==> config.mk <==
export PLATFORM = asap7
export DESIGN_NAME = uart_hex_printer
export DESIGN_NICKNAME = d
export VERILOG_FILES = /design/src/rtl/uart_hex_printer.sv
export SDC_FILE = /design/constraint.sdc
export NUM_CORES = 1
export LEC_CHECK = 0
export ABC_AREA = 1
export BUFFER_PORTS_ARGS = -buffer_cell BUFx4_ASAP7_75t_R
export CORE_UTILIZATION = 59
export CORNER = BC
export CTS_CLUSTER_SIZE = 16
export DETAILED_ROUTE_END_ITERATION = 12
export PLACE_DENSITY = 0.83
export SYNTH_ARGS = -nofsm -noshare
export SYNTH_HDL_FRONTEND = slang
export SYNTH_SLANG_ARGS = --single-unit
==> constraint.sdc <==
# times in ps, capacitances in fF
create_clock -name clk -period 365 [get_ports clk]
set_clock_uncertainty 5 [all_clocks]
set_input_delay 0 -clock clk [delete_from_list [all_inputs] [get_ports clk]]
set_output_delay 0 -clock clk [all_outputs]
set_load 0.5 [all_outputs]
==> src/rtl/uart_hex_printer.sv <==
// uart_hex_printer: converts a DATA_WIDTH-bit value into an ASCII hex string
// and streams it one character at a time into a uart_tx-style transmitter.
// Optional "0x" prefix is compiled in when UART_HEX_PREFIX_EN is defined.
module uart_hex_printer #(
   parameter int DATA_WIDTH = 32,
   parameter int NEWLINE    = 1,
   parameter int UPPERCASE  = 1
) (
   input  logic                  clk,
   input  logic                  rst_n,
   input  logic                  req_valid,
   output logic                  req_ready,
   input  logic [DATA_WIDTH-1:0] req_data,
   input  logic                  req_zsup,
   output logic                  tx_start,
   output logic [7:0]            tx_data,
   input  logic                  tx_busy,
   output logic                  busy,
   output logic                  done
);

   localparam int DIGITS = (DATA_WIDTH + 3) / 4;
   localparam int XW     = DIGITS * 4;
   localparam int CW     = 6;
   localparam int NLC    = (NEWLINE != 0) ? 2 : 0;
`ifdef UART_HEX_PREFIX_EN
   localparam int PFX    = 2;
`else
   localparam int PFX    = 0;
`endif

   typedef enum logic [2:0] {
      S_IDLE, S_LOAD, S_SEND, S_ACK, S_DRAIN, S_FIN
   } state_t;

   state_t          r_state, w_next;
   logic [XW-1:0]   r_data, w_data_ext;
   logic            r_zsup;
   logic [CW-1:0]   r_ndig, r_idx, w_sig, w_total;
   logic [7:0]      w_char;
   logic            w_accept, w_last;
   int              w_pos, w_nibpos;

   function automatic logic [7:0] hex_ascii(input logic [3:0] n);
      if (n < 4'd10)
         return 8'h30 + {4'h0, n};
      else if (UPPERCASE != 0)
         return 8'h41 + {4'h0, n} - 8'd10;
      else
         return 8'h61 + {4'h0, n} - 8'd10;
   endfunction

   assign w_accept = req_valid && (r_state == S_IDLE);
   assign w_total  = CW'(PFX) + r_ndig + CW'(NLC);
   assign w_last   = (r_idx == (w_total - CW'(1)));

   // Zero-extend the request so the top nibble is padded for odd widths
   always_comb begin
      w_data_ext = '0;
      w_data_ext[DATA_WIDTH-1:0] = req_data;
   end

   // Number of significant digits (highest non-zero nibble), at least one
   always_comb begin
      w_sig = CW'(1);
      for (int i = 0; i < DIGITS; i++) begin
         if (r_data[i*4 +: 4] != 4'h0)
            w_sig = CW'(i + 1);
      end
   end

   // Character at the current index: [prefix] digits MSB-first [CR LF]
   always_comb begin
      w_char   = 8'h00;
      w_nibpos = 0;
      w_pos    = int'(r_idx) - PFX;
`ifdef UART_HEX_PREFIX_EN
      if (r_idx == CW'(0))
         w_char = 8'h30;
      else if (r_idx == CW'(1))
         w_char = 8'h78;
      else
`endif
      if (w_pos < int'(r_ndig)) begin
         w_nibpos = int'(r_ndig) - 1 - w_pos;
         w_char   = hex_ascii(4'(r_data >> (4 * w_nibpos)));
      end else if (w_pos == int'(r_ndig))
         w_char = 8'h0d;
      else
         w_char = 8'h0a;
   end

   // State register
   always_ff @(posedge clk or negedge rst_n) begin
      if (!rst_n)
         r_state <= S_IDLE;
      else
         r_state <= w_next;
   end

   // Latched request, digit count and character index
   always_ff @(posedge clk or negedge rst_n) begin
      if (!rst_n) begin
         r_data <= '0;
         r_zsup <= 1'b0;
         r_ndig <= '0;
         r_idx  <= '0;
      end else begin
         if (w_accept) begin
            r_data <= w_data_ext;
            r_zsup <= req_zsup;
            r_idx  <= '0;
         end
         if (r_state == S_LOAD)
            r_ndig <= r_zsup ? w_sig : CW'(DIGITS);
         if ((r_state == S_DRAIN) && !tx_busy && !w_last)
            r_idx <= r_idx + CW'(1);
      end
   end

   // Next-state and output decode; tx_start is held in ACK until busy is seen
   always_comb begin
      w_next    = r_state;
      req_ready = 1'b0;
      tx_start  = 1'b0;
      tx_data   = 8'h00;
      busy      = 1'b1;
      done      = 1'b0;
      case (r_state)
         S_IDLE: begin
            req_ready = 1'b1;
            busy      = 1'b0;
            if (req_valid)
               w_next = S_LOAD;
         end
         S_LOAD:  w_next = S_SEND;
         S_SEND: begin
            tx_start = 1'b1;
            tx_data  = w_char;
            w_next   = S_ACK;
         end
         S_ACK: begin
            tx_start = 1'b1;
            tx_data  = w_char;
            if (tx_busy)
               w_next = S_DRAIN;
         end
         S_DRAIN: begin
            if (!tx_busy)
               w_next = w_last ? S_FIN : S_SEND;
         end
         S_FIN: begin
            done   = 1'b1;
            w_next = S_IDLE;
         end
         default: w_next = S_IDLE;
      endcase
   end

endmodule

### Word-level counts from Yosys, hierarchy flattened

Index checks and enable logic that the tools add are counted.

* add/subtract/negate cells: 8
* order comparisons: 2
* eq/ne operators: 10
* shift operators: 1
* multiplexer cells: 23
* reductions and logical operators: 16

Operators by type and width (number)
* $mux 6: 9
* $shr 32x32->4: 1
* $reduce_bool 4->1: 7
* $mux 8: 3
* $mux 3: 5
* $pmux 3 s5: 1
* $eq 6x6->1: 2
* $add 7x4->8 const A: 1
* $sub 7x7->8: 1
* $sub 8x4->8 const B: 1
* $add 6x4->7 const A: 1
* $sub 6x1->7 const B: 1
* $add 6x1->6 const B: 1
* $add 6x2->6 const B: 1
* $eq 3x2->1 const B: 2
* $eq 3x3->1 const B: 2
* $lt 6x6->1: 1
* $ne 2x2->1 const B: 3
* $sub 6x1->6 const B: 1
* $lt 4x4->1 const B: 1
* $mux 1: 4
* $eq 3x1->1 const B: 1
* $logic_and 1x1->1: 3
* $logic_not 3->1: 1
* 5 further kinds: 6

* bits in registers: 48
* input bits: 37
* output and inout bits: 12
* word-level logic and storage cells: 65

### Logic depth before layout (Yosys ltp)

Gate-level depths: netlist (run 1).

* depth in word-level cells: 9
* gate-level depth with buffers: 16
* mapped depth without buffers: 15

### Worst setup path before layout (run 1)

No wires, ideal clock.

* path kind: flip-flop to output port
* from: reg r_idx[0]
* to: out tx_data[5]
* data arrival time: 328.3 ps
* required time: 360.0 ps
* setup slack: 31.7 ps
* stages on the path, launching flop included: 14
* path buffers: 3
* cells stage by stage: DFFASRHQNx1 BUFx6f INVx1 NOR2x1 FAx1 INVx1 BUFx5 NAND3x1 AOI21x1 OAI21x1 AOI21x1 INVx2 AND3x2 BUFx2

* longest elaborated chain between the ends: 7
* elaborated cells on any way between the ends: 10
* those cells by class: add/sub (4); order compare (2); shift (1); mux (3)

RTL lines
* start, declared: line 39 `logic [CW-1:0] r_ndig, r_idx, w_sig, w_total;`
* start signal, assigned: line 117 `r_idx <= r_idx + CW'(1);`
* $sub 7x7->8: line 85 `w_nibpos = int'(r_ndig) - 1 - w_pos;`
* $shr 32x32->4: line 86 `w_char = hex_ascii(4'(r_data >> (4 * w_nibpos)));`
* $add 7x4->8: line 48 `return 8'h41 + {4'h0, n} - 8'd10;`
* $sub 8x4->8: line 48
* $mux 8: line 45 `if (n < 4'd10)`
* $mux 8 (*): line 84 `if (w_pos < int'(r_ndig)) begin`
* $mux 8 (*): line 129 `case (r_state)`
* end, declared: line 16 `output logic [7:0] tx_data,`

Mark *: on every way between the ends. The rest lies on a longest branch, timed or not.

### Final worst setup path (run 1)

* from: reg r_ndig[1]
* to: out tx_data[4]

* longest elaborated chain between the ends: 8
* elaborated cells on any way between the ends: 11
* those cells by class: add/sub (5); order compare (2); shift (1); mux (3)

RTL lines
* start, declared: line 39
* start signal, assigned: line 115 `r_ndig <= r_zsup ? w_sig : CW'(DIGITS);`
* $sub 6x1->7: line 85
* $sub 7x7->8: line 85
* $shr 32x32->4: line 86
* $add 7x4->8: line 48
* $sub 8x4->8: line 48
* $mux 8: line 45
* $mux 8 (*): line 84
* $mux 8 (*): line 129

Marks and branches as above.

==> metrics.md, run 1 <==
| Metric | Value |
|---|---|
| Gr ovfl total | `0` |
| Initial cell density of the core | `slightly above 60%` |
| Worst EP arrival | `between 300 and 400 ps` |
| Wire length on M2 | `around 350 um` |
| Hold WC Path Type | `in -> reg` |
| Post-synthesis sequential area ratio | `about 37%` |
| Required time of the critical path | `roughly 360 ps` |
| Gpl congestion | `0.556` |
| Fin crit period | `352 ps` |
| Critical path class | `reg -> out` |
| 1st-iter DRT viols | `59` |
| DP Cell Count | `487` |
| Floorplan row count | `32` |
| CTS root buffer | `BUFx2` |
| Cell count after synthesis | `344` |
| Lkg Pwr | `0.0349 uW` |
| Die area | `about 120 um^2` |
| Dpl hpwl | `651 um` |
| Nature of the critical path endpoint | `output port` |
| CTS tree | `done` |
| Max-cap violations | `0` |
| # setup viols final | `0` |
| Total track usage | `11.3%` |
| Uppermost layer routed | `M5` |
| DRC viols | `0` |
| Synth top area cells | `DFFASRHQNx1, NAND2x1, OA21x2` |
| Max clock buf depth | `2` |
| Cell taking the most area after synthesis | `DFFASRHQNx1` |
| Post-synth top cells | `NAND2x1, DFFASRHQNx1, INVx1, OA21x2` |
| Max-slew headroom | `between 50% and 60%` |
| H-tree depth | `2` |
| Share of post-route cells with drive strength above 1 | `a little over two fifths` |
| Setup_tns | `0 ps` |
| Worst skew pair latency | `approximately 44 ps` |
| Startpoint Class | `flop` |
| Fmax | `around 2800 MHz` |
| Clock buffer count from CTS | `5` |
| #FFs+latches synth | `46` |
| Share of async-settable or async-resettable flops after synthesis | `100%` |
| Antenna viol nets, final | `0` |
| DR vias/cell | `roughly 6.5` |
| Top Ports | `49` |
| Final hold violation count | `0` |
| Nets@finish | `around 600` |
| Antenna cells | `0` |
| Pwr dens | `roughly 25000 nW/um^2` |
| Die X | `about 11 um` |
| Synth-to-Final Area Change | `35.6%` |
| Fin cells | `a little over 600` |
| Synth cell types | `34` |
| Router iterations before antenna repair | `4` |
| Die H | `roughly 11 um` |
| Vias | `3952` |
| RSZ-0062 raised after global routing | `no` |
| Largest net degree at the start of global routing | `47` |
| Synth Cell Area | `46.6 um^2` |
| Transition time of the tightest slew-check pin | `approximately 150 ps` |
| Peak supply drop | `between 8 and 9 mV` |
| Final total power | `between 1500 and 2000 uW` |
| CP max FO | `9` |
| DRT Wirelength | `about 1.1 mm` |
| Most used DFF post-synth | `DFFASRHQNx1` |
| Syn. warnings | `1` |
| Routed wl M3 | `approximately 590 um` |
| Vias in the first global route | `3632` |
| Area share of the largest cell type after synthesis | `~37%` |
| Post-CTS Resized | `0` |
| First-pass GRT wire length | `between 1.5 and 2 mm` |
| Core area | `about 77 um^2` |
| CTS Sinks | `between 40 and 50` |
| Synthesized area per cell | `0.135 um^2` |
| Most common cell in the netlist | `NAND2x1` |
| Port Buffers | `47` |
| Period utilization | `a little over nine tenths` |
| WL per Instance | `1.77 um` |
| DR WL M4 | `108 um` |
| Fin util | `82.6%` |
| Max Slew Vio Count | `0` |
| Worst-path clk slew | `approximately 36 ps` |
| Run status | `finished, final reports clean` |
[final cells by class]
| type | instances | area [um^2] |
|---|---|---|
| clock buffers | 6 | 0.598 |
| clock inverters | 2 | 0.175 |
| fillers | 327 | 13.3 |
| inverters | 36 | 1.60 |
| multi-input cells | 239 | 25.3 |
| flip-flops and latches | 46 | 17.4 |
| well taps | 64 | 1.87 |
| tie cells | 47 | 2.06 |
| repair buffers | 172 | 14.1 |
[per-layer routing]
metal	vias up	global-route usage (%)
M1	1483	-
M2	2125	24.1
M3	304	24.8
M6	0	0
M7	-	0
M5	0	3.16
M4	40	2.64
[state kept, by name, summed over array words and instances, names as in the netlist]
name     cells
r_data      32
r_idx        6
r_ndig       4
r_state      3
r_zsup       1
[worst paths after layout]
kind,start,to,slack [ps],cells after the start
worst min-delay path,req_data[27],r_data[27]$_DFFE_PN0P_,2,5
worst max-delay path,r_ndig[1]$_DFFE_PN0P_,tx_data[4],13,11
worst max register to register,r_state[1]$_DFFE_PN0P_,r_data[29]$_DFFE_PN0P_,105,6
max in group asynchronous,rst_n,r_state[1]$_DFFE_PN0P_,316,3
min in group asynchronous,rst_n,r_data[1]$_DFFE_PN0P_,4,3
worst min register to register,r_state[2]$_DFFE_PN0P_,r_state[2]$_DFFE_PN0P_,41,1
[repair_timing]
item / 4_1_cts / 5_1_grt
hold buffers: 104 / 10
setup buffers: 0 / 3
endpoints found under the hold margin: 87 / 4
setup endpoints to repair: 0 / 5
[placed cells by master (no fill, tap or decap), types with 8 or more instances in the layout]
cell / n
DFFASRHQNx1: 46
AND3x1: 20
BUFx3: 10
OAI22x1: 8
OAI21x1: 19
TIEHIx1: 46
XOR2x2: 8
NOR2x1: 22
BUFx4: 47
INVx1: 34
OA21x2: 33
BUFx2: 119
AO21x1: 15
AOI21x1: 22
NAND2x1: 53
[logic make-up after synthesis]
logic type | after synthesis | share of synthesized area (%)
XOR/XNOR | 14 | 4.88
flip-flops | 46 | 37.4
AND/OR/NAND/NOR | 124 | 25.1
buffers and inverters | 57 | 8.14
adder cells (fa/ha/maj) | 2 | 0.876
other | 2 | 0.188
AO/OA/AOI/OAI | 99 | 23.4
[where the power goes]
part | total [uW] | switching, uW | internal, uW
clock | 109 | 67.8 | 41.6
combinational | 1040 | 533 | 508
sequential | 401 | 99.3 | 301
total | 1550 | 700 | 851
[critical path, stage by stage, from the launching register on]
cell	delay, ps
DFFASRHQNx1	71
AND2x2	26
XOR2x2	26
FAx1	40
INVx1	27
AOI21x1	16
NAND2x1	10
NAND3x1	23
AOI21x1	17
INVx2	10
AND3x2	21
BUFx4	17
[per-stage QoR]
stage | hold WS, ps | instance area [um^2] | setup WS (ps)
floorplan | -21.9 | 48.6 | 31.7
global placement | 11.8 | 53.9 | 58.8
detailed placement | 11.6 | 53.9 | 51.8
CTS | -22.7 | 62.2 | 1.99
global route | 1.90 | 63.2 | 0.637
finish | 2.20 | 63.2 | 12.8
No activity file was read; power rests on OpenSTA's default activity.
==> inputs of run 2 (changes only) <==
ABC_AREA = unset   (was 1)
CORE_UTILIZATION = 58   (was 59)
PLACE_DENSITY = 0.82   (was 0.83)
==> run 2 against run 1 <==
First-iteration DRC count up 51%. Combinational power up 23%. Via count down 7.1%. Clock power down 17%. Wire length down 13%. Design area down 4.1%. Register-to-register slack better by 7 ps. Synthesized area down 4.6%. Cell count down 5.4%. Sequential share of layout area up 1.2 points. Fmax about the same. Critical path type unchanged. Largest power group unchanged.
==> metrics.md, run 2 <==
| Metric | Value |
|---|---|
| Synth top area cells | `DFFASRHQNx1, AO21x1, NOR2x1 (was DFFASRHQNx1, NAND2x1, OA21x2)` |
| Synthesized area per cell | `0.140 um^2 (was 0.135 um^2)` |
| Synth Cell Area | `44.5 um^2 (was 46.6 um^2)` |
| Lkg Pwr | `0.0320 uW (was 0.0349 uW)` |
| 1st-iter DRT viols | `89 (was 59)` |
| Max-slew headroom | `46.4% (was 52.3%)` |
| DR vias/cell | `6.34 (was 6.46)` |
| DRC viols | `0 (unchanged)` |
| Post-CTS Resized | `0 (unchanged)` |
| Vias | `3673 (was 3952)` |
| Switching part of the total | `43.0% (was 45.1%)` |
| Max clock buf depth | `2 (unchanged)` |
| Run status | `finished, final reports clean (unchanged)` |
| Worst EP arrival | `347 ps (about the same)` |
| Share of post-route cells with drive strength above 1 | `43.7% (was 43.8%)` |
| Nets@finish | `553 (was 586)` |
| Port Buffers | `47 (unchanged)` |
| Fin util | `80.7% (was 82.6%)` |
| Crit-path slowest cell | `DFFASRHQNx1 (unchanged)` |
| Nature of the critical path endpoint | `output port (unchanged)` |
| Die H | `10.8 um (was 10.9 um)` |
| Final hold violation count | `0 (unchanged)` |
| Wire length on M2 | `316 um (was 348 um)` |
| #FFs+latches synth | `46 (unchanged)` |
| Syn. warnings | `1 (unchanged)` |
| Pwr dens | `29300 nW/um^2 (was 24500 nW/um^2)` |
| Area share of the largest cell type after synthesis | `39.2% (was 37.4%)` |
| Place WS | `29.7 ps (was 51.8 ps)` |
| Simple-Gate Fraction of Synth Area | `25.8% (was 25.1%)` |
| Die X | `10.8 um (was 10.9 um)` |
| Most frequent cells in the layout | `BUFx2, BUFx4, AO21x1, DFFASRHQNx1, TIEHIx1 (was BUFx2, NAND2x1, BUFx4)` |
| Worst Path Buf+Inv | `3 (unchanged)` |
| First-pass GRT wire length | `1.55 mm (was 1.75 mm)` |
| Peak supply drop | `11.8 mV (was 8.48 mV)` |
| Synth-to-Final Area Change | `36.3% (was 35.6%)` |
| Post-synth top cells | `AO21x1, DFFASRHQNx1, NOR2x1, NAND2x1, INVx1 (was NAND2x1, DFFASRHQNx1, INVx1, OA21x2)` |
| Crit-path cells | `INVx1 > AO21x1 > AO221x2 > FAx1 > BUFx3 > NOR2x1 > AO33x2 > OR4x1 > NAND3x1 > AND3x2 > BUFx4 (was AND2x2 > XOR2x2 > FAx1 > INVx1 > AOI21x1 > NAND2x1 > NAND3x1 > AOI21x1 > INVx2 > AND3x2 > BUFx4)` |
| Critical path depth | `11 (unchanged)` |
| CTS Sinks | `46 (unchanged)` |
| Gr ovfl total | `0 (unchanged)` |
| Adder-Cell Fraction of Synth Area | `0.918% (was 0.876%)` |
| Clock buffer count from CTS | `5 (unchanged)` |
| Router iterations before antenna repair | `4 (unchanged)` |
| Fmax | `2840 MHz (about the same)` |
| Synth cell types | `40 (was 34)` |
| Worst path max stage delay | `51 ps (was 71 ps)` |
| Required time of the critical path | `360 ps (about the same)` |
| Core area | `75.1 um^2 (was 76.5 um^2)` |
| Max Slew Vio Count | `0 (unchanged)` |
| Top Ports | `49 (unchanged)` |
| Largest register FFs | `32 (unchanged)` |
| Main combinational cell family by area after synthesis | `simple AND/OR/NAND/NOR gates (unchanged)` |
| DRT Wirelength | `944 um (was 1.09 mm)` |
| Hold WC Path Type | `in -> reg (unchanged)` |
| DR WL M4 | `100 um (was 108 um)` |
| H-tree depth | `2 (unchanged)` |
| Vias in the first global route | `3455 (was 3632)` |
| Biggest register | `r_data (unchanged)` |
| CTS tree | `done (unchanged)` |
| Period utilization | `96.5% (about the same)` |
| Cell family with most CP delay | `simple AND/OR/NAND/NOR gates (unchanged)` |
| Die area | `116 um^2 (was 119 um^2)` |
| Initial cell density of the core | `59.2% (was 60.9%)` |
| Setup_tns | `0 ps (unchanged)` |
| Worst skew pair latency | `42 ps (was 44 ps)` |
| Most used DFF post-synth | `DFFASRHQNx1 (unchanged)` |
| RSZ-0062 raised after global routing | `no (unchanged)` |
| Sw Pwr | `763 uW (was 700 uW)` |
| Post-synthesis sequential area ratio | `39.2% (was 37.4%)` |
| Hold depth | `5 (unchanged)` |
| Clock power share | `5.1% (was 7.1%)` |
| Antenna cells | `0 (unchanged)` |
| Share of async-settable or async-resettable flops after synthesis | `100% (unchanged)` |
| Cell Int Power | `1010 uW (was 851 uW)` |
| Floorplan row count | `32 (unchanged)` |
| Xor/xnor share of the synthesized area | `3.25% (was 4.88%)` |
| Final worst slack | `12.9 ps (was 12.8 ps)` |
| Max-cap violations | `0 (unchanged)` |
| Combinational share of power | `71.9% (was 67.1%)` |
| WL per Instance | `1.63 um (was 1.77 um)` |
| Antenna viol nets, final | `0 (unchanged)` |
| Gpl congestion | `0.586 (was 0.556)` |
| Finished Cell Area | `60.6 um^2 (was 63.2 um^2)` |
| Biggest regs | `r_data x32, r_idx x6, r_ndig x4 (unchanged)` |
| Area after DPL | `52.0 um^2 (was 53.9 um^2)` |
| Routed wl M3 | `497 um (was 586 um)` |
| Worst-path clk slew | `33 ps (was 36 ps)` |
| Fin crit period | `352 ps (about the same)` |
| R2R depth | `7 (was 6)` |
| # setup viols final | `0 (unchanged)` |
| Cell taking the most area after synthesis | `DFFASRHQNx1 (unchanged)` |
| Largest net degree at the start of global routing | `61 (was 47)` |
| CP max FO | `6 (was 9)` |
| Transition time of the tightest slew-check pin | `171 ps (was 153 ps)` |
| Total track usage | `10.5% (was 11.3%)` |
| Register share of total power | `23.0% (was 25.8%)` |
| Startpoint Class | `flop (unchanged)` |
| Compound-Gate Fraction of Synth Area | `24.5% (was 23.4%)` |
| CTS root buffer | `BUFx2 (unchanged)` |
| Dpl hpwl | `617 um (was 651 um)` |
| Cell count after synthesis | `317 (was 344)` |
| Commonest non-fill, non-tap cell in the layout | `BUFx2 (unchanged)` |
| Critical path class | `reg -> out (unchanged)` |
run 2: changes by cell type after synthesis, sizes merged, moves of 7 or more:
cell,previous run,this run
NOR2,24,45
NAND2,54,29
OA21,33,3
AO21,15,46
AOI21,22,7
OAI21,19,4
XOR2,9,2
AND3,21,10
AND2,7,17
INV,36,22
run 2: power by group through the flow:
stage / sequential [uW] / clock, uW / combinational (uW)
6_report: 407 / 91.0 / 1280
3_5_place_dp: 411 / 0 / 1140
3_3_place_gp: 410 / 0 / 1120
2_1_floorplan: 390 / 0 / 990
4_1_cts: 406 / 91.2 / 1250
5_1_grt: 413 / 95.7 / 1330
run 2: tightest hold or removal path, cell delays in order:
cell and delay (ps):
BUFx2 10, BUFx4 17, BUFx2 13, AO21x1 14
BUFx2 13
run 2: per-stage QoR:
step	std cells	hold WS [ps]	total power [uW]
global route	579	1.88	1840
finish	579	3.16	1770
CTS	571	-26.8	1750
global placement	461	12.4	1530
detailed placement	461	12.4	1550
floorplan	362	-21.9	1380
run 2: worst paths after layout:
path / from / endpoint / slack [ps]
setup reg to reg: r_idx[1]$_DFFE_PN0P_ / r_idx[1]$_DFFE_PN0P_ / 112
setup / recovery: r_ndig[0]$_DFFE_PN0P_ / tx_data[5] / 13
hold / removal: req_data[30] / r_data[30]$_DFFE_PN0P_ / 3
hold reg to reg: r_state[2]$_DFFE_PN0P_ / r_state[0]$_DFFE_PN0P_ / 55
max in group asynchronous: rst_n / r_data[6]$_DFFE_PN0P_ / 299
min in group asynchronous: rst_n / r_state[0]$_DFFE_PN0P_ / 7
run 2: kinds of logic after synthesis:
logic type,after synthesis
compound gates,92
xor+xnor,9
fa+ha+maj,2
buf+inv,41
flops,46
other cells,2
simple gates,125
run 2: final cells by class:
cell class	instances	area, um^2
Clock buffer	6	0.437
Clock inverter	2	0.160
Fill cell	360	14.5
Inverter	22	0.962
Multi-Input combinational cell	228	24.2
Sequential cell	46	17.4
Tap cell	64	1.87
Tie cell	47	2.06
Timing Repair Buffer	164	13.5
run 2: timing repair:
action                                  4_1_cts  5_1_grt
endpoints found under the setup margin        7        3
pin swaps                                     1        1
hold buffers                                101        7
setup buffers                                 1        1
endpoints found under the hold margin        82        5
run 2: layer usage:
metal	up-vias	track usage (%)	part of all wire, %
M5	0	2.94	3.1
M7	-	0	0
M4	26	2.91	11
M1	1449	-	-
M2	1974	22.9	33
M3	224	22.4	53
M6	0	0	0
==> inputs of run 3 (changes only) <==
CORE_UTILIZATION = 60   (was 58)
CTS_BUF_LIST = BUFx8_ASAP7_75t_R   (was unset)
PLACE_DENSITY = 0.84   (was 0.82)
==> run 3 against run 2 <==
The run now ends with hold timing unresolved. Largest cell class unchanged. Wire length grew 15%. Largest power group unchanged. Cell count shrank 1.2%. Worst hold slack lost 3.5 ps. Design area is essentially flat. Clock power grew 48%. Core utilization grew 4.3 points.
==> metrics.md, run 3 (synthesized netlist as in run 2, its figures left out) <==
| Metric | Value |
|---|---|
| Run status | `complete, but fails checks (was finished, final reports clean)` |
| Failing checks | `hold timing` |
| Most frequent cells in the layout | `BUFx2, BUFx4, AO21x1, DFFASRHQNx1, TIEHIx1 (unchanged)` |
| Port Buffers | `47 (unchanged)` |
| CTS tree | `done (unchanged)` |
| Crit-path slowest cell | `DFFASRHQNx1 (unchanged)` |
| Dpl hpwl | `624 um (was 617 um)` |
| RSZ-0062 raised after global routing | `no (unchanged)` |
| Register share of total power | `22.4% (was 23.0%)` |
| Max Slew Vio Count | `0 (unchanged)` |
| Max clock buf depth | `2 (unchanged)` |
| DR WL M4 | `137 um (was 100 um)` |
| Period utilization | `95.2% (was 96.5%)` |
| Reg2reg end | `r_idx[1]$_DFFE_PN0P_ (unchanged)` |
| R2r setup slk | `115 ps (was 112 ps)` |
| Post-CTS Resized | `0 (unchanged)` |
| Max-cap violations | `0 (unchanged)` |
| Gpl congestion | `0.576 (was 0.586)` |
| Required time of the critical path | `360 ps (about the same)` |
| Setup_tns | `0 ps (unchanged)` |
| Peak supply drop | `12.1 mV (was 11.8 mV)` |
| WHS | `-0.388 ps (was 3.16 ps)` |
| Crit-path cells | `INVx1 > AO21x1 > AO221x2 > FAx1 > BUFx3 > NOR2x1 > AO33x2 > OR4x1 > NAND3x1 > AND3x2 > BUFx4 (unchanged)` |
| DR vias/cell | `6.81 (was 6.34)` |
| Nets@finish | `548 (was 553)` |
| H-tree depth | `2 (unchanged)` |
| Core area | `71.4 um^2 (was 75.1 um^2)` |
| Startpoint Class | `flop (unchanged)` |
| Total track usage | `12.2% (was 10.5%)` |
| Nature of the critical path endpoint | `output port (unchanged)` |
| Worst Hold End | `r_data[10]$_DFFE_PN0P_ (was r_data[30]$_DFFE_PN0P_)` |
| Wire length on M2 | `337 um (was 316 um)` |
| Worst Hold Launch | `req_data[10] (was req_data[30])` |
| Lkg Pwr | `0.0323 uW (was 0.0320 uW)` |
| Floorplan row count | `31 (was 32)` |
| Switching part of the total | `43.1% (was 43.0%)` |
| WL per Instance | `1.89 um (was 1.63 um)` |
| Antenna viol nets, final | `0 (unchanged)` |
| Die H | `10.6 um (was 10.8 um)` |
| Fin crit period | `347 ps (was 352 ps)` |
| Largest register FFs | `32 (unchanged)` |
| First-pass GRT wire length | `1.76 mm (was 1.55 mm)` |
| CTS Sinks | `46 (unchanged)` |
| Final total power | `1840 uW (was 1770 uW)` |
| Pwr dens | `30400 nW/um^2 (was 29300 nW/um^2)` |
| Vias in the first global route | `3651 (was 3455)` |
| Hold WC Path Type | `in -> reg (unchanged)` |
| Worst path max stage delay | `46 ps (was 51 ps)` |
| Critical path class | `reg -> out (unchanged)` |
| DRC viols | `0 (unchanged)` |
| Worst-path clk slew | `14 ps (was 33 ps)` |
| Clock power share | `7.3% (was 5.1%)` |
| Gr ovfl total | `0 (unchanged)` |
| Transition time of the tightest slew-check pin | `158 ps (was 171 ps)` |
| Fmax | `2880 MHz (was 2840 MHz)` |
| Reg2reg start | `r_ndig[3]$_DFFE_PN0P_ (was r_idx[1]$_DFFE_PN0P_)` |
| Share of post-route cells with drive strength above 1 | `42.9% (was 43.7%)` |
| Biggest register | `r_data (unchanged)` |
| Synth-to-Final Area Change | `36.5% (was 36.3%)` |
| Die area | `113 um^2 (was 116 um^2)` |
| Router iterations before antenna repair | `4 (unchanged)` |
| Sw Pwr | `794 uW (was 763 uW)` |
| Final hold violation count | `1 (was 0)` |
| CP max FO | `6 (unchanged)` |
| Commonest non-fill, non-tap cell in the layout | `BUFx2 (unchanged)` |
| CTS root buffer | `BUFx8 (was BUFx2)` |
| Biggest regs | `r_data x32, r_idx x6, r_ndig x4 (unchanged)` |
| Routed wl M3 | `582 um (was 497 um)` |
| Top Ports | `49 (unchanged)` |
| DRT Wirelength | `1.08 mm (was 944 um)` |
| Vias | `3895 (was 3673)` |
| Largest net degree at the start of global routing | `47 (was 61)` |
| Antenna cells | `0 (unchanged)` |
| Combinational share of power | `70.3% (was 71.9%)` |
| Hold depth | `4 (was 5)` |
| 1st-iter DRT viols | `93 (was 89)` |
| Die X | `10.6 um (was 10.8 um)` |
| Clock buffer count from CTS | `5 (unchanged)` |
| Initial cell density of the core | `62.3% (was 59.2%)` |
| Worst skew pair latency | `38 ps (was 42 ps)` |
| Max-slew headroom | `50.7% (was 46.4%)` |
| R2R depth | `6 (was 7)` |
| Cell Int Power | `1050 uW (was 1010 uW)` |
| # setup viols final | `0 (unchanged)` |
| Worst EP arrival | `342 ps (was 347 ps)` |
-- run 3: cell types whose count changed in the layout (fill, tap and decap cells not counted), sizes merged --
cell,before,now
BUF,170,164
INV,24,25
-- run 3: repair_timing --
| item | in CTS | in global routing |
|---|---|---|
| hold endpoints to repair | 82 | 1 |
| hold buffers | 102 | 1 |
| pin swaps | 1 | 1 |
| setup buffers | 1 | 1 |
| setup endpoints to repair | 7 | 2 |
-- run 3: worst max-delay path by stage --
stage	endpoint	from	depth (start not counted)
final	tx_data[5]	r_ndig[0]$_DFFE_PN0P_	11
after global placement	tx_data[5]	r_ndig[1]$_DFFE_PN0P_	9
after detailed placement	tx_data[5]	r_ndig[0]$_DFFE_PN0P_	10
after global routing	tx_data[5]	r_ndig[1]$_DFFE_PN0P_	10
after CTS	tx_data[5]	r_idx[0]$_DFFE_PN0P_	10
after floorplan	tx_data[5]	r_idx[1]$_DFFE_PN0P_	10
-- run 3: final cells by class --
class | instances | area (um^2)
sequential | 46 | 17.4
tie | 47 | 2.06
clock buffer | 5 | 0.875
tap | 62 | 1.81
inverter | 22 | 0.962
timing repair buffer | 159 | 13.2
clock inverter | 3 | 0.204
fill | 264 | 10.7
multi-input combinational | 228 | 24.2
-- run 3: worst max-delay path: cells and delay by family, from the launching register on --
family | cells | cell delay (ps)
DFF | 1 | 46
adders and majority gates | 1 | 27
AOI/OAI and AO/OA | 3 | 83
and+or+nand+nor | 4 | 97
buffers and inverters | 3 | 50
-- run 3: power by group through the flow --
stage	clock, uW	combinational, uW	sequential [uW]
floorplan	0	990	390
global placement	0	1120	409
detailed placement	0	1140	410
CTS	133	1250	407
global route	139	1340	416
finish	135	1290	412
-- run 3: layer usage --
metal	track usage, %	part of all wire [%]	vias up
M7	0	0	-
M6	0	0	0
M3	27.0	54	340
M4	3.08	13	31
M2	26.2	31	2085
M5	2.57	2.4	0
M1	-	-	1439
-- run 3: metrics by stage --
step	area [um^2]	worst slack (ps)	instances	util, %	hold WS [ps]
floorplan	46.4	30.2	362	-	-21.9
global placement	51.9	35.1	459	72.7	12.6
detailed placement	51.9	23.5	459	72.7	11.8
CTS	60.5	7.49	570	84.7	-11.0
global route	60.7	10.2	572	85.0	0.325
finish	60.7	17.7	572	85.0	-0.388
